$ cat src/rtl/inst_rr_scheduler.sv
// -----------------------------------------------------------------------------
// inst_rr_scheduler
// Round-robin scheduler that lets N_REQ child instances share one resource.
// A grant is held until the owner releases it with done, drops its request
// (abort), or holds it for TIMEOUT cycles. After every release there is one
// GAP cycle and then an IDLE evaluation cycle. This gives the resource time
// to turn around before the next owner gets it.
//
// Ports
//   clk           : single clock, all logic on the rising edge
//   rst           : synchronous, active-high reset
//   req[N_REQ]    : level-sensitive request per instance
//   done[N_REQ]   : one-cycle release strobe per instance (only the owner's bit counts)
//   gnt[N_REQ]    : registered one-hot grant
//   gnt_valid     : high whenever a gnt bit is set
//   gnt_id[ID_W]  : index of the granted instance; holds its last value when idle
//   timeout_pulse : one-cycle strobe in the cycle after a grant is revoked by timeout
// -----------------------------------------------------------------------------
module inst_rr_scheduler #(
    parameter int N_REQ   = 10,
    parameter int ID_W    = 4,
    parameter int TIMEOUT = 200,
    parameter int CNT_W   = 8
) (
    input  logic              clk,
    input  logic              rst,
    input  logic [N_REQ-1:0]  req,
    input  logic [N_REQ-1:0]  done,
    output logic [N_REQ-1:0]  gnt,
    output logic              gnt_valid,
    output logic [ID_W-1:0]   gnt_id,
    output logic              timeout_pulse
);

    typedef enum logic [1:0] {
        IDLE = 2'd0,
        BUSY = 2'd1,
        GAP  = 2'd2
    } state_e;

    localparam int              IW1     = ID_W + 1;
    localparam logic [CNT_W-1:0] TO_LAST = CNT_W'(TIMEOUT - 1);
    localparam logic [CNT_W-1:0] CNT_MAX = {CNT_W{1'b1}};

    state_e            state_q, state_d;
    logic [ID_W-1:0]   ptr_q, ptr_d;
    logic [CNT_W-1:0]  cnt_q, cnt_d;
    logic [N_REQ-1:0]  gnt_q, gnt_d;
    logic              gnt_valid_q, gnt_valid_d;
    logic [ID_W-1:0]   gnt_id_q, gnt_id_d;
    logic              timeout_pulse_q, timeout_pulse_d;
    logic [ID_W-1:0]   pick_s;

    // First set request bit searching upward from p+1, wrapping at N_REQ-1.
    // p+1+i never exceeds 2*N_REQ-1, so one conditional subtract replaces a modulo.
    function automatic logic [ID_W-1:0] rr_pick(input logic [N_REQ-1:0] r,
                                                input logic [ID_W-1:0]  p);
        logic [ID_W-1:0] pick;
        logic            found;
        logic [IW1-1:0]  idx;
        pick  = '0;
        found = 1'b0;
        for (int i = 0; i < N_REQ; i++) begin
            idx = {1'b0, p} + IW1'(i + 1);
            if (idx >= IW1'(N_REQ)) begin
                idx = idx - IW1'(N_REQ);
            end else begin
                idx = idx;
            end
            if (!found && r[idx[ID_W-1:0]]) begin
                pick  = idx[ID_W-1:0];
                found = 1'b1;
            end else begin
                found = found;
            end
        end
        return pick;
    endfunction

    // Next-state and next-output computation for the IDLE/BUSY/GAP FSM.
    always_comb begin
        state_d         = state_q;
        ptr_d           = ptr_q;
        cnt_d           = cnt_q;
        gnt_d           = gnt_q;
        gnt_valid_d     = gnt_valid_q;
        gnt_id_d        = gnt_id_q;
        timeout_pulse_d = 1'b0;
        pick_s          = rr_pick(req, ptr_q);

        case (state_q)
            IDLE: begin
                if (|req) begin
                    state_d         = BUSY;
                    ptr_d           = pick_s;
                    cnt_d           = {CNT_W{1'b0}};
                    gnt_d           = {N_REQ{1'b0}};
                    gnt_d[pick_s]   = 1'b1;
                    gnt_valid_d     = 1'b1;
                    gnt_id_d        = pick_s;
                end else begin
                    gnt_d           = {N_REQ{1'b0}};
                    gnt_valid_d     = 1'b0;
                end
            end
            BUSY: begin
                // Release wins over timeout. An abort (request dropped) also
                // suppresses the pulse, because the owner let go on its own.
                if (done[gnt_id_q] || !req[gnt_id_q]) begin
                    state_d         = GAP;
                    gnt_d           = {N_REQ{1'b0}};
                    gnt_valid_d     = 1'b0;
                end else if (cnt_q == TO_LAST) begin
                    state_d         = GAP;
                    gnt_d           = {N_REQ{1'b0}};
                    gnt_valid_d     = 1'b0;
                    timeout_pulse_d = 1'b1;
                end else begin
                    cnt_d = (cnt_q == CNT_MAX) ? cnt_q : cnt_q + {{(CNT_W-1){1'b0}}, 1'b1};
                end
            end
            GAP: begin
                state_d     = IDLE;
                gnt_d       = {N_REQ{1'b0}};
                gnt_valid_d = 1'b0;
            end
            default: begin
                state_d     = IDLE;
                gnt_d       = {N_REQ{1'b0}};
                gnt_valid_d = 1'b0;
            end
        endcase
    end

    // State, pointer, hold counter and registered outputs; reset restarts the search at index 0.
    always_ff @(posedge clk) begin
        if (rst) begin
            state_q         <= IDLE;
            ptr_q           <= ID_W'(N_REQ - 1);
            cnt_q           <= {CNT_W{1'b0}};
            gnt_q           <= {N_REQ{1'b0}};
            gnt_valid_q     <= 1'b0;
            gnt_id_q        <= {ID_W{1'b0}};
            timeout_pulse_q <= 1'b0;
        end else begin
            state_q         <= state_d;
            ptr_q           <= ptr_d;
            cnt_q           <= cnt_d;
            gnt_q           <= gnt_d;
            gnt_valid_q     <= gnt_valid_d;
            gnt_id_q        <= gnt_id_d;
            timeout_pulse_q <= timeout_pulse_d;
        end
    end

    assign gnt           = gnt_q;
    assign gnt_valid     = gnt_valid_q;
    assign gnt_id        = gnt_id_q;
    assign timeout_pulse = timeout_pulse_q;

endmodule

$ cat config.mk
export PLATFORM = asap7
export DESIGN_NAME = inst_rr_scheduler
export DESIGN_NICKNAME = d
export VERILOG_FILES = /design/src/rtl/inst_rr_scheduler.sv
export SDC_FILE = /design/constraint.sdc
export NUM_CORES = 1
export LEC_CHECK = 0
export BUFFER_PORTS_ARGS = -buffer_cell BUFx2_ASAP7_75t_R
export CAP_MARGIN = 20
export CELL_PAD_IN_SITES_DETAIL_PLACEMENT = 0
export CELL_PAD_IN_SITES_GLOBAL_PLACEMENT = 1
export CORE_ASPECT_RATIO = 0.9
export CORE_MARGIN = 1
export CORE_UTILIZATION = 40
export CORNER = TC
export DETAILED_ROUTE_END_ITERATION = 12
export PLACE_DENSITY_LB_ADDON = 0.2
export SYNTH_ARGS = -nofsm -noshare
export SYNTH_HDL_FRONTEND = slang
export SYNTH_SLANG_ARGS = --single-unit
$ cat constraint.sdc
# times in ps, capacitances in fF
create_clock -name clk -period 543 [get_ports clk]
set_input_delay 27.15 -clock clk [delete_from_list [all_inputs] [get_ports clk]]
set_output_delay 27.15 -clock clk [all_outputs]
set_load 1 [all_outputs]
==> flow_summary.yaml, run 1 <==
synthesis:
  synthTopCellsByArea: "DFFHQNx1 (16%), AND2x2 (7.1%), NAND2x1 (6.6%)"
  syn_avg_cell_area_um2: 0.1123
  synth-main-ff-cell: "DFFHQNx1"
  ys_async_sr_fraction: 0
  syn_inst: 461
  synth.most_common_cell: "AND2x2"
  synth_commonest_cells: "AND2x2 (42), NAND2x1 (39), INVx1 (34)"
  synth_comb_area_leader: "compound AO/OA/AOI/OAI gates"
  synth_area_um2: 51.76
  synth-xor-area-share: 0.02197
  ys_warn_count: 1
  synth-seq-area-share: 0.1577
  yosysTopAreaCell: "DFFHQNx1"
  ys_seq_elements: 28
  synth-simple-area-share: 0.3366
  synth-adder-area-share: 0.002535
  synth_nets: 483
  ys_types: 44
  synth_compound_area_frac: 0.3918
  yosysTopAreaCellShare: 0.1577
critical_path:
  path_cells: "BUFx6f, BUFx3, AO32x1, OR3x1, AO32x1, AND5x1, BUFx3, AO32x1, OR4x1, OR4x1, NOR3x1, AO32x2"
  rrSetupSlack_ps: 16
  critPathTopFamily: "simple AND/OR/NAND/NOR gates"
  crit_fanout: 22
  required_ps: 591
  cp.buffers_inverters: 3
  cp_slowest_stage_delay_ps: 94
  regToRegStartpoint: "ptr_q[1]"
  crit_arrival_ps: 576
  crit_slowest_cell: "DFFHQNx2"
  path_class: "flop to flop"
  cp_common_cell: "AO32x1"
  start_kind: "flop"
  r2r-end: "gnt[0]"
  crit_path_end_kind: "flop"
  ff2ff_path_depth: 12
die:
  die_w_um: 13.99
  core_um2: 125.7
  die_area_um2: 178.9
  die_h_um: 12.79
  ioPinCount: 38
  start_util: 0.4119
  fp-row-count: 39
placement:
  place_hpwl_mm: 1.064
  io_buffer_count: 37
  post-place-ws_ps: 15.99
  place.gp.congestion: 0.6064
timing:
  setup_viol: 0
  min_period_ps: 527.3
  tightestPinTransition_ps: 119.0
  fmax_mhz: 1897
  finalCritPeriodShare: 0.9710
  finalHoldViolations: 0
  rsz0062_at_grt: "no"
  worst_slack_ps: 15.74
  max_slew_margin: 0.6280
  fin_skew_ps: 3.783
  slew_viol_final: 0
  finalSetupTns_ps: 0
clocking:
  clock_latency_ps: 58
  postCtsSetupBuffers: 0
  cts_tree: "built"
  clockBufferDepth: 2
  cts-root-buf: "BUFx4"
  numCtsBuffers: 3
  cts_htree_levels: 1
  clock-sinks: 28
  clk_pin_slew_ps: 32
min_path:
  hold_start: "rst"
  hold_end: "cnt_q[4]"
  hold_path_class: "input port to flop"
  hold_depth: 3
detailed_routing:
  drt-total-wl_mm: 1.354
  dr.pass1.iters: 5
  viasPerCell: 8.309
  wl_per_cell_um: 2.363
  drt-initial-drc-count: 183
  remaining_drc_errors: 0
  wl_m4_um: 141
  wl_m2_um: 547
  via_count: 4761
  m3WireLength_um: 642
  ant_nets: 0
layout:
  nets: 518
  area_growth_pct: 9.972
  antenna_cells: 0
  fillers: 673
  layout-drive-gt1-share: 0.3838
power:
  p_sw_frac: 0.4926
  power_switching_uw: 364.0
  pwr-share-clk: 0.046
  p_per_area_nw_per_um2: 12980
  internal-power_uw: 374.8
  p_leak_uw: 0.04880
  total_power_uw: 738.8
  irDropWorstVdd_mv: 3.315
  comb_power_share: 0.823
  seqPwrFrac: 0.131
status:
  status: "finished clean"
global_routing:
  grt_pass1_vias: 4076
  grt_overflow: 0
  grt_pass1_wl_mm: 2.126
  grt_max_degree: 32
  grt_usage: 0.09135
job:
  maxCapViolCount: 0
power groups by stage:
stage,clock network (µW),registers (µW),logic [µW]
after global placement,0,99.0,603
after detailed placement,0,99.3,600
after floorplan,0,94.4,511
final,33.8,96.7,608
after CTS,34.1,96.3,601
after global routing,35.5,97.5,633
cell type report:
| class | count | area [µm²] | share of cell area |
|---|---|---|---|
| repair buffers | 65 | 5.424 | 0.09529 |
| well taps | 78 | 2.274 | 0.03996 |
| multi-input cells | 363 | 39.05 | 0.6860 |
| inverters | 35 | 1.560 | 0.02741 |
| clock buffers | 4 | 0.4228 | 0.007428 |
| flip-flops and latches | 28 | 8.194 | 0.1440 |
stage by stage:
step | hold slack, ps | instances | utilization | instance area (µm²)
after floorplan | 43.39 | 461 | - | 51.76
after global placement | 58.18 | 568 | 0.4482 | 56.32
after detailed placement | 58.94 | 568 | 0.4482 | 56.32
after CTS | 14.57 | 573 | 0.4521 | 56.82
after global routing | 15.01 | 573 | 0.4530 | 56.92
final | 14.22 | 573 | 0.4530 | 56.92
sequential cells by signal (all words and copies together), names as in the netlist:
register       flops
gnt_id             2
ptr_q              4
gnt               10
state_q            2
gnt_valid          1
cnt_q              8
timeout_pulse      1
worst register-to-register path: stages, from the launching register on:
cell and delay [ps]:
DFFHQNx2 94, BUFx6f 42, BUFx3 36, AO32x1 35, OR3x1 35, AO32x1 36, AND5x1 37, BUFx3 30
AO32x1 30, OR4x1 42, OR4x1 49, NOR3x1 18, AO32x2 34
layer usage:
| metal | up-vias | part of all wire | track usage |
|---|---|---|---|
| M4 | 34 | 0.10 | 0.02026 |
| M2 | 2592 | 0.40 | 0.2333 |
| M1 | 1775 | - | - |
| M7 | - | 0 | 0 |
| M6 | 0 | 0 | 0 |
| M3 | 360 | 0.47 | 0.1761 |
| M5 | 0 | 0.016 | 0.01376 |
logic make-up after synthesis:
| group | count (synthesis) |
|---|---|
| flops | 28 |
| compound gates | 166 |
| fa+ha+maj | 1 |
| simple gates | 189 |
| buf+inv | 70 |
| xor+xnor | 7 |
timing repair:
| item | CTS | global route |
|---|---|---|
| gates resized for setup | 0 | 4 |
| hold buffers | 1 | 0 |
| endpoints found under the setup margin | 0 | 4 |
| hold endpoints to repair | 1 | 0 |
how the worst max path moves through the flow:
stage,from,end,cells after the start
global placement,ptr_q[0],gnt[0],13
CTS,ptr_q[0],gnt[0],13
detailed placement,ptr_q[0],gnt[0],13
finish,ptr_q[1],gnt[0],12
floorplan,ptr_q[0],gnt[0],13
global route,ptr_q[2],gnt[0],12
cells in the final DEF (no fill, tap or decap), drive strengths merged, types with 12 or more instances in the layout:
cell type and count:
BUF 69, AND2 42, NAND2 39, INV 35, OR3 32, AO21 31, DFFHQN 28, OA21 24
AND3 22, AOI21 21, NOR2 17, OA211 16, AO32 15, AO221 13, OAI21 12
(Power assumes the default switching activity.)
==> run 2: changes to the inputs <==
Settings changed: CORE_MARGIN 1 to not set, RECOVER_POWER set to 100.
==> flow_summary.yaml, run 2 (same netlist as run 1, synthesis figures left out) <==
timing:
  finalSetupTns_ps: 0
  fin_skew_ps: 3.783
  min_period_ps: 526.7
  whs_ps: 14.22
  setup_viol: 0
  max_slew_margin: 0.6280
  slew_viol_final: 0
  finalHoldViolations: 0
  fmax_mhz: 1899
  tightestPinTransition_ps: 119.0
  rsz0062_at_grt: "no"
  finalCritPeriodShare: 0.9700
die:
  fp-row-count: 39
  start_util: 0.4119
  die_h_um: 12.79
  core_um2: 125.7
  ioPinCount: 38
  die_w_um: 13.99
  die_area_um2: 178.9
detailed_routing:
  viasPerCell: 8.309
  dr.pass1.iters: 5
  drt-total-wl_mm: 1.354
  wl_per_cell_um: 2.363
  remaining_drc_errors: 0
  ant_nets: 0
  via_count: 4761
  drt-initial-drc-count: 183
clocking:
  clockBufferDepth: 2
  clock_latency_ps: 58
  cts-root-buf: "BUFx4"
  clk_pin_slew_ps: 32
  cts_htree_levels: 1
  numCtsBuffers: 3
  postCtsSetupBuffers: 0
  clock-sinks: 28
  cts_tree: "built"
layout:
  final_cell_mix: "AND2x2 (42), NAND2x1 (39), BUFx2 (39)"
  area_growth_pct: 9.944
  largest_register_ffs: 10
  fillers: 672
  final_common_cell: "AND2x2"
  antenna_cells: 0
  layout-drive-gt1-share: 0.3838
  nets: 518
  fin_cells: 573
job:
  maxCapViolCount: 0
global_routing:
  grt_max_degree: 32
  grt_overflow: 0
  grt_pass1_vias: 4076
  grt_pass1_wl_mm: 2.126
  grt_usage: 0.09135
critical_path:
  crit_path_end_kind: "flop"
  required_ps: 591
  crit_arrival_ps: 575
  start_kind: "flop"
  crit_fanout: 22
  path_class: "flop to flop"
power:
  p_leak_uw: 0.04874
  p_per_area_nw_per_um2: 12980
  irDropWorstVdd_mv: 3.315
  total_power_uw: 738.4
placement:
  place.gp.congestion: 0.6064
  io_buffer_count: 37
  place_hpwl_mm: 1.064
  placed_cells: 568
status:
  status: "finished clean"
min_path:
  hold_path_class: "input port to flop"
[run 2: through the flow]
stage	util	setup WS [ps]	cell area [µm²]
after floorplan	-	52.90	51.76
after global placement	0.4482	21.97	56.32
after detailed placement	0.4482	15.99	56.32
after CTS	0.4521	16.61	56.82
after global routing	0.4528	1.648	56.91
final	0.4528	16.29	56.91
[run 2: layer usage]
| layer | wire length (µm) | share of wire | up-vias | track usage |
|---|---|---|---|---|
| M1 | - | - | 1775 | - |
| M2 | 547 | 0.40 | 2592 | 0.2333 |
| M3 | 642 | 0.47 | 360 | 0.1761 |
| M4 | 141 | 0.10 | 34 | 0.02026 |
| M5 | 22 | 0.016 | 0 | 0.01376 |
| M6 | 0 | 0 | 0 | 0 |
| M7 | 0 | 0 | - | 0 |
[run 2: layout make-up]
cell class | count | area (µm²) | area share
inverter | 35 | 1.560 | 0.02741
timing repair buffer | 65 | 5.409 | 0.09506
tap | 78 | 2.274 | 0.03997
multi-input combinational | 363 | 39.05 | 0.6861
clock buffer | 4 | 0.4228 | 0.007430
sequential | 28 | 8.194 | 0.1440
[run 2: final timing paths]
kind | start | end | slack (ps) | cells past startpoint
worst min-delay path | rst | cnt_q[4] | 14 | 3
worst max-delay path | ptr_q[1] | gnt[0] | 16 | 12
worst min register to register | cnt_q[5] | cnt_q[5] | 58 | 1
worst max register to register | ptr_q[1] | gnt[0] | 16 | 12
[run 2: repair_timing]
action,in CTS,in global routing
endpoints found under the hold margin,1,0
setup endpoints to repair,0,4
resized for setup,0,4
hold buffers,1,0
[run 2: worst max-delay path, cell delays in order, from the launching register on]
cell      delay, ps
DFFHQNx2         94
BUFx6f           41
BUFx3            36
AO32x1           33
OR3x1            35
AO32x1           36
AND5x1           37
BUFx3            29
AO32x1           30
OR4x1            42
OR4x1            49
NOR3x1           18
AO32x2           34
[run 2: power by group]
group          switching [µW]  internal [µW]  total [µW]
combinational             332            276         608
clock                    20.3           13.5        33.8
sequential               11.8           84.9        96.7
total                     364            374         738
==> run 3: changes to the inputs <==
Settings changed: CORE_MARGIN set to 1.5.
==> flow_summary.yaml, run 3 (same netlist as run 1, synthesis figures left out) <==
global_routing:
  grt_usage: 0.07871
  grt_max_degree: 38
  grt_overflow: 0
  grt_pass1_vias: 4214
  grt_pass1_wl_mm: 2.137
critical_path:
  crit_fanout: 32
  required_ps: 592
  start_kind: "flop"
  crit_path_end_kind: "flop"
  path_class: "flop to flop"
  crit_arrival_ps: 581
detailed_routing:
  dr.pass1.iters: 4
  viasPerCell: 8.295
  wl_m4_um: 135
  remaining_drc_errors: 0
  drt-initial-drc-count: 113
  m3WireLength_um: 624
  ant_nets: 0
  wl_per_cell_um: 2.435
  wl_m2_um: 566
  drt-total-wl_mm: 1.378
  via_count: 4695
clocking:
  cts_htree_levels: 1
  clockBufferDepth: 2
  clock_latency_ps: 59
  cts_tree: "built"
  cts-root-buf: "BUFx4"
  clock-sinks: 28
  numCtsBuffers: 3
  clk_pin_slew_ps: 34
timing:
  tightestPinTransition_ps: 110.1
  slew_viol_final: 0
  max_slew_margin: 0.6560
  fmax_mhz: 1877
  fin_skew_ps: 5.737
  finalSetupTns_ps: 0
  rsz0062_at_grt: "no"
  setup_viol: 0
  finalCritPeriodShare: 0.9813
  finalHoldViolations: 0
  min_period_ps: 532.8
min_path:
  hold_path_class: "input port to flop"
die:
  ioPinCount: 38
  start_util: 0.4119
  core_um2: 125.7
  die_area_um2: 206.7
  die_h_um: 13.79
  die_w_um: 14.99
  fp-row-count: 39
layout:
  final_common_cell: "AND2x2"
  layout-drive-gt1-share: 0.3730
  final_core_util: 0.4488
  final_cell_mix: "AND2x2 (42), BUFx2 (40), NAND2x1 (39)"
  multiInputGateArea_um2: 39.05
  nets: 511
  fillers: 676
  largest_register_ffs: 10
  seqCellArea_um2: 8.179
  area_growth_pct: 8.958
  antenna_cells: 0
job:
  maxCapViolCount: 0
power:
  p_leak_uw: 0.04803
  p_per_area_nw_per_um2: 12860
  irDropWorstVdd_mv: 3.650
placement:
  place.gp.congestion: 0.6016
  place_hpwl_mm: 1.078
  io_buffer_count: 37
status:
  status: "finished clean"
-- run 3: area by class of cell --
class | instances | area share
clock buffers | 3 | 0.005429
clock inverters | 1 | 0.001293
inverters | 35 | 0.02766
multi-input cells | 363 | 0.6923
flip-flops and latches | 28 | 0.1450
well taps | 78 | 0.04033
repair buffers | 58 | 0.08790
-- run 3: power by group --
group          internal (µW)  switching (µW)  total, µW
registers               84.8            11.2       96.0
clock network           10.9            20.7       31.7
logic                    268             330        597
total                    363             361        725
-- run 3: path summary, 6_finish.rpt --
| check | from | to | slack (ps) | cells past startpoint |
|---|---|---|---|---|
| max | ptr_q[0] | gnt[0] | 10 | 13 |
| min | rst | gnt[6] | 14 | 3 |
| max reg2reg | ptr_q[0] | gnt[0] | 10 | 13 |
| min reg2reg | cnt_q[5] | cnt_q[5] | 58 | 1 |
-- run 3: stage by stage --
step	cells	worst slack, ps	hold slack, ps	instance area, µm²	total power, µW
after floorplan	461	52.90	43.39	51.76	605.8
after global placement	560	16.21	58.33	55.74	686.1
after detailed placement	560	13.24	59.58	55.74	685.7
after CTS	565	16.53	12.63	56.19	716.3
after global routing	566	2.228	13.77	56.40	753.2
final	566	10.15	13.66	56.40	725.0
-- run 3: per-layer routing --
layer	track usage	part of all wire	vias up
M1	-	-	1761
M2	0.1970	0.41	2556
M3	0.1452	0.45	331
M4	0.01762	0.098	47
M5	0.02331	0.038	0
M6	0	0	0
M7	0	0	-
-- run 3: timing repair --
item                                   CTS  global route
gates resized for setup                  0             5
setup endpoints to repair                0             6
hold buffers                             1             0
setup buffers                            0             1
endpoints found under the hold margin    6             0
-- run 3: worst max-delay path, stage by stage (launching register included) --
cell and delay [ps]:
DFFHQNx1 59, BUFx8 37, INVx3 37, BUFx3 35, AOI21x1 24, OR3x1 33, OA21x2 21, AO32x1 36
AND5x1 35, OA211x2 42, OR4x1 45, OR4x1 49, NOR3x1 19, AO32x2 34
